### config.mk
export PLATFORM = ihp-sg13g2
export DESIGN_NAME = uart_send_fifo
export DESIGN_NICKNAME = d
export VERILOG_FILES = /design/src/rtl/uart_send_fifo.sv
export SDC_FILE = /design/constraint.sdc
export NUM_CORES = 1
export LEC_CHECK = 0
export BUFFER_PORTS_ARGS = -buffer_cell sg13g2_buf_2
export CORE_MARGIN = 20
export CORE_UTILIZATION = 61
export DETAILED_ROUTE_END_ITERATION = 8
export HOLD_SLACK_MARGIN = 0.03
export PLACE_DENSITY = 0.82
export SLEW_MARGIN = 25
export SYNTH_ARGS = -nofsm -noshare
export SYNTH_HDL_FRONTEND = slang
export SYNTH_SLANG_ARGS = --single-unit
### constraint.sdc
create_clock -name clock -period 1.6 [get_ports clock]
set_clock_uncertainty 0.05 [all_clocks]
set_input_delay 0.24 -clock clock [delete_from_list [all_inputs] [get_ports clock]]
set_output_delay 0.24 -clock clock [all_outputs]
set_load 0.01 [all_outputs]
### src/rtl/uart_send_fifo.sv
// Buffered 8N1 UART transmitter: a byte FIFO with a valid/ready push port,
// drained LSB-first onto uart_tx. Frames go back-to-back while data remains.
module uart_send_fifo #(
    parameter int CLKS_PER_BIT = 868,
    parameter int FIFO_DEPTH   = 16,
    parameter int ADDR_W       = 4
) (
    input  logic              clock,
    input  logic              reset,
    input  logic [7:0]        send_data,
    input  logic              send_valid,
    output logic              send_ready,
    output logic              uart_tx,
    output logic              uart_busy,
    output logic [ADDR_W:0]   fifo_level
);

    localparam int TMR_W = (CLKS_PER_BIT > 2) ? $clog2(CLKS_PER_BIT) : 1;
    localparam logic [TMR_W-1:0]  TMR_LAST = TMR_W'(CLKS_PER_BIT - 1);
    localparam logic [ADDR_W:0]   LVL_FULL = (ADDR_W + 1)'(FIFO_DEPTH);

    typedef enum logic [1:0] {
        IDLE,
        START,
        DATA,
        STOP
    } state_t;

    state_t              state_q, state_d;
    logic [TMR_W-1:0]    timer_q, timer_d;
    logic [2:0]          bit_idx_q, bit_idx_d;
    logic [7:0]          shift_q, shift_d;
    logic                tx_q, tx_d;
    logic [ADDR_W-1:0]   wr_ptr_q, wr_ptr_d;
    logic [ADDR_W-1:0]   rd_ptr_q, rd_ptr_d;
    logic [ADDR_W:0]     level_q, level_d;
    logic [7:0]          mem_q [FIFO_DEPTH];

    logic push;
    logic pop;
    logic timer_done;

    assign send_ready = (level_q != LVL_FULL);
    assign push       = send_valid & send_ready;
    assign timer_done = (timer_q == TMR_LAST);

    assign uart_tx    = tx_q;
    assign uart_busy  = (state_q != IDLE) || (level_q != '0);
    assign fifo_level = level_q;

    always_comb begin
        wr_ptr_d = push ? wr_ptr_q + ADDR_W'(1) : wr_ptr_q;
        rd_ptr_d = pop  ? rd_ptr_q + ADDR_W'(1) : rd_ptr_q;
        level_d  = level_q;
        case ({push, pop})
            2'b10:   level_d = level_q + (ADDR_W + 1)'(1);
            2'b01:   level_d = level_q - (ADDR_W + 1)'(1);
            default: level_d = level_q;
        endcase
    end

    // The FSM only looks at the registered level, so a push into an empty
    // FIFO is seen one edge later rather than bypassed into the shifter.
    always_comb begin
        state_d   = state_q;
        timer_d   = timer_q;
        bit_idx_d = bit_idx_q;
        shift_d   = shift_q;
        tx_d      = tx_q;
        pop       = 1'b0;

        case (state_q)
            IDLE: begin
                tx_d = 1'b1;
                if (level_q != '0) begin
                    pop     = 1'b1;
                    shift_d = mem_q[rd_ptr_q];
                    tx_d    = 1'b0;
                    timer_d = '0;
                    state_d = START;
                end
            end
            START: begin
                if (timer_done) begin
                    timer_d   = '0;
                    bit_idx_d = 3'd0;
                    tx_d      = shift_q[0];
                    state_d   = DATA;
                end else begin
                    timer_d = timer_q + TMR_W'(1);
                end
            end
            DATA: begin
                if (timer_done) begin
                    timer_d = '0;
                    if (bit_idx_q != 3'd7) begin
                        shift_d   = shift_q >> 1;
                        bit_idx_d = bit_idx_q + 3'd1;
                        tx_d      = shift_q[1];
                    end else begin
                        tx_d    = 1'b1;
                        state_d = STOP;
                    end
                end else begin
                    timer_d = timer_q + TMR_W'(1);
                end
            end
            STOP: begin
                if (timer_done) begin
                    timer_d = '0;
                    if (level_q != '0) begin
                        pop     = 1'b1;
                        shift_d = mem_q[rd_ptr_q];
                        tx_d    = 1'b0;
                        state_d = START;
                    end else begin
                        state_d = IDLE;
                    end
                end else begin
                    timer_d = timer_q + TMR_W'(1);
                end
            end
            default: state_d = IDLE;
        endcase
    end

    always_ff @(posedge clock or negedge reset) begin
        if (!reset) begin
            state_q   <= IDLE;
            timer_q   <= '0;
            bit_idx_q <= 3'd0;
            shift_q   <= 8'd0;
            tx_q      <= 1'b1;
            wr_ptr_q  <= '0;
            rd_ptr_q  <= '0;
            level_q   <= '0;
        end else begin
            state_q   <= state_d;
            timer_q   <= timer_d;
            bit_idx_q <= bit_idx_d;
            shift_q   <= shift_d;
            tx_q      <= tx_d;
            wr_ptr_q  <= wr_ptr_d;
            rd_ptr_q  <= rd_ptr_d;
            level_q   <= level_d;
        end
    end

    // Storage is data-only; stale entries are unreachable once the pointers reset.
    always_ff @(posedge clock) begin
        if (push) begin
            mem_q[wr_ptr_q] <= send_data;
        end
    end

endmodule

==> metrics.md, run 1 <==
| Metric | Value |
|---|---|
| Worst Setup End Kind | `flip-flop` |
| Drt wl/cell | `30.0 µm` |
| Cells after synthesis | `587` |
| Critical path startpoint category | `flip-flop` |
| Final setup vio count | `0` |
| Place WS | `-0.175 ns` |
| PortBufs | `18` |
| Multi-input gate area in the final layout | `5610 µm²` |
| Max Fclk | `630 MHz` |
| CTS H-tree depth | `5` |
| Initial antenna violation count | `0` |
| Cell variety after synth | `34` |
| Slowest-stage cell, CP | `nand2_1` |
| Sequential cell area fraction in the yosys report | `56.5%` |
| Crit path max-delay family | `simple AND/OR/NAND/NOR gates` |
| Dpl cell area | `15500 µm²` |
| HPWL after DPL | `17.5 mm` |
| Tot GR Track Use | `9.02%` |
| Power density cells | `1010 nW/µm²` |
| CTS clk-pin slew, worst paths | `0.03 ns` |
| CTS root buffer | `buf_8` |
| Final nets | `829` |
| Most common cell on crit path | `nand2_1` |
| Core Region | `22500 µm²` |
| Worst EP required | `1.80 ns` |
| Antenna Nets Post-Route | `0` |
| Clock latency on the worst-skew pair | `0.37 ns` |
| Compound-gate portion of the synthesized area | `4.09%` |
| Drt first-iter violations | `315` |
| Max clock buf depth | `3` |
| Die height | `193 µm` |
| Post-DR vias/cell | `6.37` |
| RSZ-0062 raised after global routing | `true` |
| Xor/xnor share of the synthesized area | `1.93%` |
| Tap cell count | `0` |
| # DRC | `0` |
| RePlAce Congestion | `0.465` |
| Max-slew violation count | `0` |
| Status | `finished, violations left` |
| Final hold violation count | `0` |
| Post-synthesis mux area share | `25.9%` |
| Placed Cells incl. Taps | `759` |
| Worst slew pin tran | `0.593 ns` |
| Pin count of the biggest net entering global routing | `17` |
| Sequential Area | `8080 µm²` |
| Ys Warns | `1` |
| Total gr overflow | `0` |
| Metal2 Resource Use GR | `24.1%` |
| Leakage | `479 nW` |
| Final worst setup slack | `0.0138 ns` |
| Failing checks | `max-fanout violations` |
| Num Clock Sinks | `165` |
| Row count | `39` |
| Buffers & Inverters on Critical Path | `1` |
| Fraction of layout cells with a size suffix above 1 | `13.0%` |
| Minimum clock period | `1.59 ns` |
| Yosys reg bits | `165` |
| Crit path DAT | `1.78 ns` |
| TritonCTS clock tree | `done` |
| Main combinational cell family by area after synthesis | `multiplexers` |
| First-pass GRT wire length | `38.1 mm` |
| Final WL | `24.6 mm` |
| Initial Util | `63.6%` |
| VDD IR max | `0.0134 V` |
| Max-fanout violation count | `1` |
| Vias in the first global route | `5412` |
| Die X | `193 µm` |
| I/O pins | `19` |
| Highest net fanout along the worst path | `8` |
| Non-Filler Instances | `821` |
| Diode count | `0` |
| Crit Path Class | `flip-flop to flip-flop` |
| Via count | `5233` |
| Die ar. | `37300 µm²` |
| Slowest cell delay on critical path | `0.44 ns` |
| Num CTS Buffers | `49` |
| Most common cell after layout, fill and taps aside | `dfrbpq_1` |
| Synth-to-Final Area Change | `19.8%` |
| Simple-gate share of the synthesized area | `7.07%` |
| Share of the cycle needed by the critical path after routing | `99.1%` |
| Number of max-cap violations | `0` |
| Worst hold path type | `primary input to flip-flop` |
| Hold Slack | `0.0541 ns` |
| Most frequent cells in the layout | `dfrbpq_1, mux2_1, tiehi` |
| Cell area after synthesis | `14300 µm²` |
| Ordered list of cells on the worst path | `nor4_2 -> nand2_1 -> nand2_1 -> buf_1 -> nor3_1 -> nand2_1 -> mux2_1` |
| Average size of a mapped cell | `24.4 µm²` |
| Layout fillers | `813` |
| DRT Pass-1 Iters | `4` |
| Metal3 global-route usage | `13.2%` |
| Slew headroom | `76.4%` |
| Finished Cell Area | `17200 µm²` |
| Routing usage on Metal4 | `0%` |
| GR peak layer | `Metal2` |
==> power by group <==
group          total [W]  switching (W)  internal, W
registers        0.00884       0.000721      0.00812
logic            0.00417        0.00169      0.00247
clock network    0.00432        0.00135      0.00297
total             0.0173        0.00376       0.0136
==> cell families after synthesis <==
group	count (synthesis)
AND/OR/NAND/NOR	114
AO/OA/AOI/OAI	56
multiplexers	166
buffers and inverters	66
other	1
flip-flops	165
XOR/XNOR	19
==> worst reg2reg max path: cells and delay by family, from the launching register on <==
kind | cells | stage delay [ns]
and+or+nand+nor | 5 | 0.91
muxes | 1 | 0.22
DFF | 1 | 0.19
buffers and inverters | 1 | 0.10
==> final timing paths <==
kind                                     from       endpoint  slack [ns]  depth (start not counted)
worst min-delay path             send_data[4]    mem_q[2][4]        0.05                          2
worst min register to register     shift_q[7]     shift_q[7]        0.26                          2
worst max-delay path            fifo_level[3]    mem_q[8][4]        0.01                          7
max in group asynchronous               reset  fifo_level[0]        1.00                          3
min in group asynchronous               reset     timer_q[5]        0.07                          1
worst max register to register  fifo_level[3]    mem_q[8][4]        0.01                          7
==> sequential cells by signal (all words and copies together), names as in the netlist <==
register    flops
state_q         2
timer_q        10
bit_idx_q       3
mem_q         128
rd_ptr_q        4
fifo_level      5
uart_tx         1
shift_q         8
wr_ptr_q        4
==> metal layers <==
layer	wire length (µm)	part of all wire [%]
Metal5	0	0
Metal4	1010	4.1
Metal3	10300	42
Metal2	13300	54
==> cell type report <==
cell class | count | area share (%)
repair buffers | 108 | 5.47
clock inverters | 5 | 0.159
multi-input cells | 355 | 32.7
tie cells | 128 | 5.42
clock buffers | 49 | 8.77
flip-flops and latches | 165 | 47.1
inverters | 11 | 0.381
==> cells in the mapped netlist <==
master | count | area [µm²]
nor4_1 | 3 | 32.7
buf_4 | 10 | 145
xor2_1 | 6 | 87.1
and4_1 | 1 | 14.5
mux2_1 | 131 | 2380
nor2_1 | 25 | 181
nand2b_1 | 3 | 27.2
a21o_1 | 5 | 63.5
or3_1 | 1 | 12.7
o21ai_1 | 12 | 109
and2_1 | 5 | 45.4
xnor2_1 | 13 | 189
nor2b_1 | 9 | 81.6
a22oi_1 | 15 | 163
buf_1 | 28 | 203
nand3_1 | 8 | 72.6
mux4_1 | 35 | 1330
dfrbpq_1 | 165 | 8080
buf_2 | 12 | 109
or4_2 | 1 | 16.3
inv_4 | 1 | 10.9
nand2_1 | 30 | 218
buf_8 | 5 | 118
nor4_2 | 2 | 43.5
nand2_2 | 2 | 21.8
a21oi_1 | 18 | 163
and3_1 | 3 | 38.1
a21oi_2 | 6 | 87.1
nand4_1 | 3 | 32.7
tiehi | 1 | 7.26
nor2_2 | 6 | 65.3
nor3_1 | 9 | 81.6
inv_1 | 10 | 54.4
or2_1 | 3 | 27.2
==> per-stage QoR <==
stage	total power [W]	setup TNS (ns)	util [%]
finish	0.0173	0	76.2
global route	0.0180	-1.02	76.2
CTS	0.0173	-0.000234	76.1
detailed placement	0.0130	-1.37	68.9
global placement	0.0127	-1.02	68.9
floorplan	0.0119	0	-
==> what timing repair did <==
| item | CTS | global route |
|---|---|---|
| pin swaps | 0 | 2 |
| endpoints found under the hold margin | 9 | 0 |
| setup buffers | 0 | 3 |
| resized for setup | 1 | 3 |
| hold buffers | 5 | 0 |
| setup endpoints to repair | 8 | 40 |
Note: power is estimated with default switching activity, not from simulation.
==> run 2, diff against run 1 <==
--- a/config.mk
+++ b/config.mk
@@ -7,10 +7,9 @@
 export LEC_CHECK = 0
 export BUFFER_PORTS_ARGS = -buffer_cell sg13g2_buf_2
 export CORE_MARGIN = 20
-export CORE_UTILIZATION = 61
+export CORE_UTILIZATION = 45
 export DETAILED_ROUTE_END_ITERATION = 8
 export HOLD_SLACK_MARGIN = 0.03
-export PLACE_DENSITY = 0.82
 export SLEW_MARGIN = 25
 export SYNTH_ARGS = -nofsm -noshare
 export SYNTH_HDL_FRONTEND = slang
==> metrics.md, run 2 (synthesis gave the netlist of run 1 again) <==
| Metric | Value |
|---|---|
| Hold Slack | `0.0503 ns (was 0.0541 ns)` |
| RSZ-0062 raised after global routing | `true (unchanged)` |
| CTS H-tree depth | `5 (unchanged)` |
| Metal2 WL | `12.8 mm (was 13.3 mm)` |
| Diode count | `0 (unchanged)` |
| Num Clock Sinks | `165 (unchanged)` |
| Max FFs per register | `128 (unchanged)` |
| Slew headroom | `75.3% (was 76.4%)` |
| Final WL | `24.1 mm (was 24.6 mm)` |
| Row count | `46 (was 39)` |
| VDD IR max | `0.00787 V (was 0.0134 V)` |
| Status | `finished, violations left (unchanged)` |
| Drt wl/cell | `29.0 µm (was 30.0 µm)` |
| Levels on crit path | `6 (was 7)` |
| Die X | `218 µm (was 193 µm)` |
| Worst slew pin tran | `0.620 ns (was 0.593 ns)` |
| Num CTS Buffers | `49 (unchanged)` |
| Power density cells | `1000 nW/µm² (was 1010 nW/µm²)` |
| Metal4 WL | `718 µm (was 1.01 mm)` |
| Final hold violation count | `0 (unchanged)` |
| # DRC | `0 (unchanged)` |
| Final setup vio count | `0 (unchanged)` |
| Share of the cycle needed by the critical path after routing | `94.7% (was 99.1%)` |
| Place WS | `-0.209 ns (was -0.175 ns)` |
| Highest net fanout along the worst path | `7 (was 8)` |
| Layout fillers | `1563 (was 813)` |
| Ordered list of cells on the worst path | `nor4_2 -> buf_2 -> nand2_2 -> nor2_2 -> inv_4 -> buf_8 (was nor4_2 -> nand2_1 -> nand2_1 -> buf_1 -> nor3_1 -> nand2_1 -> mux2_1)` |
| Comb power frac | `24.1% (about the same)` |
| Worst Setup End Kind | `primary output (was flip-flop)` |
| DRT Pass-1 Iters | `4 (unchanged)` |
| TritonCTS clock tree | `done (unchanged)` |
| Minimum clock period | `1.52 ns (was 1.59 ns)` |
| Critical path startpoint category | `flip-flop (unchanged)` |
| Worst hold path cell count | `2 (unchanged)` |
| Max Fclk | `660 MHz (was 630 MHz)` |
| Via count | `5014 (was 5233)` |
| Max clock buf depth | `3 (unchanged)` |
| Synth-to-Final Area Change | `20.8% (was 19.8%)` |
| Number of max-cap violations | `0 (unchanged)` |
| Initial Util | `46.2% (was 63.6%)` |
| Core Util, Final | `55.8% (was 76.2%)` |
| Slowest cell delay on critical path | `0.18 ns (was 0.44 ns)` |
| PortBufs | `18 (unchanged)` |
| Slowest-stage cell, CP | `dfrbpq_1 (was nand2_1)` |
| Most common cell after layout, fill and taps aside | `dfrbpq_1 (unchanged)` |
| CTS root buffer | `buf_8 (unchanged)` |
| CTS clk-pin slew, worst paths | `0.03 ns (about the same)` |
| NetSw | `0.00372 W (was 0.00376 W)` |
| Worst EP required | `1.31 ns (was 1.80 ns)` |
| I/O pins | `19 (unchanged)` |
| Buffers & Inverters on Critical Path | `3 (was 1)` |
| Crit Path Class | `flip-flop to primary output (was flip-flop to flip-flop)` |
| Total gr overflow | `0 (unchanged)` |
| Switching share of power | `21.5% (was 21.7%)` |
| Sequential Power Share | `50.9% (was 51.0%)` |
| R2R cell count | `7 (unchanged)` |
| HPWL after DPL | `17.1 mm (was 17.5 mm)` |
| Die ar. | `47700 µm² (was 37300 µm²)` |
| First-pass GRT wire length | `37.4 mm (was 38.1 mm)` |
| RePlAce Congestion | `0.478 (was 0.465)` |
| Initial antenna violation count | `0 (unchanged)` |
| Clock latency on the worst-skew pair | `0.37 ns (about the same)` |
| Failing checks | `max-fanout violations (unchanged)` |
| Int Pwr | `0.0136 W (about the same)` |
| Tap cell count | `0 (unchanged)` |
| Final nets | `838 (was 829)` |
| Most frequent cells in the layout | `dfrbpq_1, mux2_1, tiehi (unchanged)` |
| Post-DR vias/cell | `6.04 (was 6.37)` |
| Tot GR Track Use | `6.88% (was 9.02%)` |
| Vias in the first global route | `5336 (was 5412)` |
| Largest regs | `mem_q (128), timer_q (10), shift_q (8) (unchanged)` |
| Final worst setup slack | `0.0846 ns (was 0.0138 ns)` |
| Setup TNS | `0 ns (unchanged)` |
| Leakage | `982 nW (was 479 nW)` |
| Fraction of layout cells with a size suffix above 1 | `13.7% (was 13.0%)` |
| Clock share of power | `25.0% (was 24.9%)` |
| Die height | `218 µm (was 193 µm)` |
| Power Total | `0.0173 W (about the same)` |
| Reg with most FFs | `mem_q (unchanged)` |
| Crit path max-delay family | `simple AND/OR/NAND/NOR gates (unchanged)` |
| Core Region | `31000 µm² (was 22500 µm²)` |
| Pin count of the biggest net entering global routing | `17 (unchanged)` |
| Routed length on Metal3 | `10.5 mm (was 10.3 mm)` |
| Drt first-iter violations | `234 (was 315)` |
| Worst hold path type | `primary input to flip-flop (unchanged)` |
| Max-fanout violation count | `1 (unchanged)` |
| Antenna Nets Post-Route | `0 (unchanged)` |
| Crit path DAT | `1.23 ns (was 1.78 ns)` |
| Max-slew violation count | `0 (unchanged)` |
-- run 2: cell count changes in the layout (fill, tap and decap cells not counted) --
cell / before / now
nand2_2: 4 / 3
nor2_2: 7 / 6
buf_1: 67 / 68
nand2_1: 28 / 29
nor2_1: 24 / 25
dfrbpq_2: 0 / 1
buf_8: 36 / 37
buf_4: 0 / 9
dfrbpq_1: 165 / 164
buf_2: 33 / 31
-- run 2: path summary, 6_finish.rpt --
check | start | to | slack [ns]
setup / recovery | fifo_level[1] | uart_busy | 0.08
hold / removal | send_data[5] | mem_q[6][5] | 0.05
setup reg to reg | timer_q[1] | fifo_level[3] | 0.10
hold reg to reg | shift_q[2] | shift_q[2] | 0.26
max in group asynchronous | reset | timer_q[1] | 0.59
min in group asynchronous | reset | fifo_level[2] | 0.36
-- run 2: power groups by stage --
stage / sequential, W / combinational (W) / clock [W]
4_1_cts: 0.00882 / 0.00417 / 0.00437
3_5_place_dp: 0.00886 / 0.00411 / 0
2_1_floorplan: 0.00860 / 0.00332 / 0
3_3_place_gp: 0.00880 / 0.00403 / 0
6_report: 0.00882 / 0.00418 / 0.00433
5_1_grt: 0.00898 / 0.00451 / 0.00455
-- run 2: per-layer routing --
| layer | share of wire [%] | vias up | track usage (%) |
|---|---|---|---|
| Metal5 | 0.025 | - | 0 |
| Metal4 | 3.0 | 2 | 0.378 |
| Metal3 | 44 | 102 | 11.0 |
| Metal2 | 53 | 2279 | 16.9 |
| Metal1 | - | 2631 | - |
-- run 2: metrics by stage --
step	std cells	cell area (µm²)
CTS	822	17200
global route	830	17300
detailed placement	761	15500
global placement	761	15500
floorplan	714	15200
finish	830	17300
-- run 2: final cells by class --
class                   count  area (µm²)  area share (%)
repair buffers            117        1080            6.25
flip-flops and latches    165        8080            46.8
clock buffers              49        1500            8.70
multi-input cells         355        5600            32.4
clock inverters             5        27.2           0.157
inverters                  11        65.3           0.378
tie cells                 128         929            5.37
-- run 2: worst register-to-register path, stage by stage (launching register included) --
cell	delay, ns
dfrbpq_1	0.24
nand4_1	0.26
nor2_1	0.13
a21oi_2	0.09
buf_1	0.12
nor4_1	0.23
a21o_1	0.18
mux2_1	0.09
-- run 2: what timing repair did --
item / CTS / global route
hold endpoints to repair: 8 / 0
setup buffers: 2 / 8
hold buffers: 5 / 0
pin swaps: 0 / 4
setup endpoints to repair: 25 / 28
gates resized for setup: 3 / 4
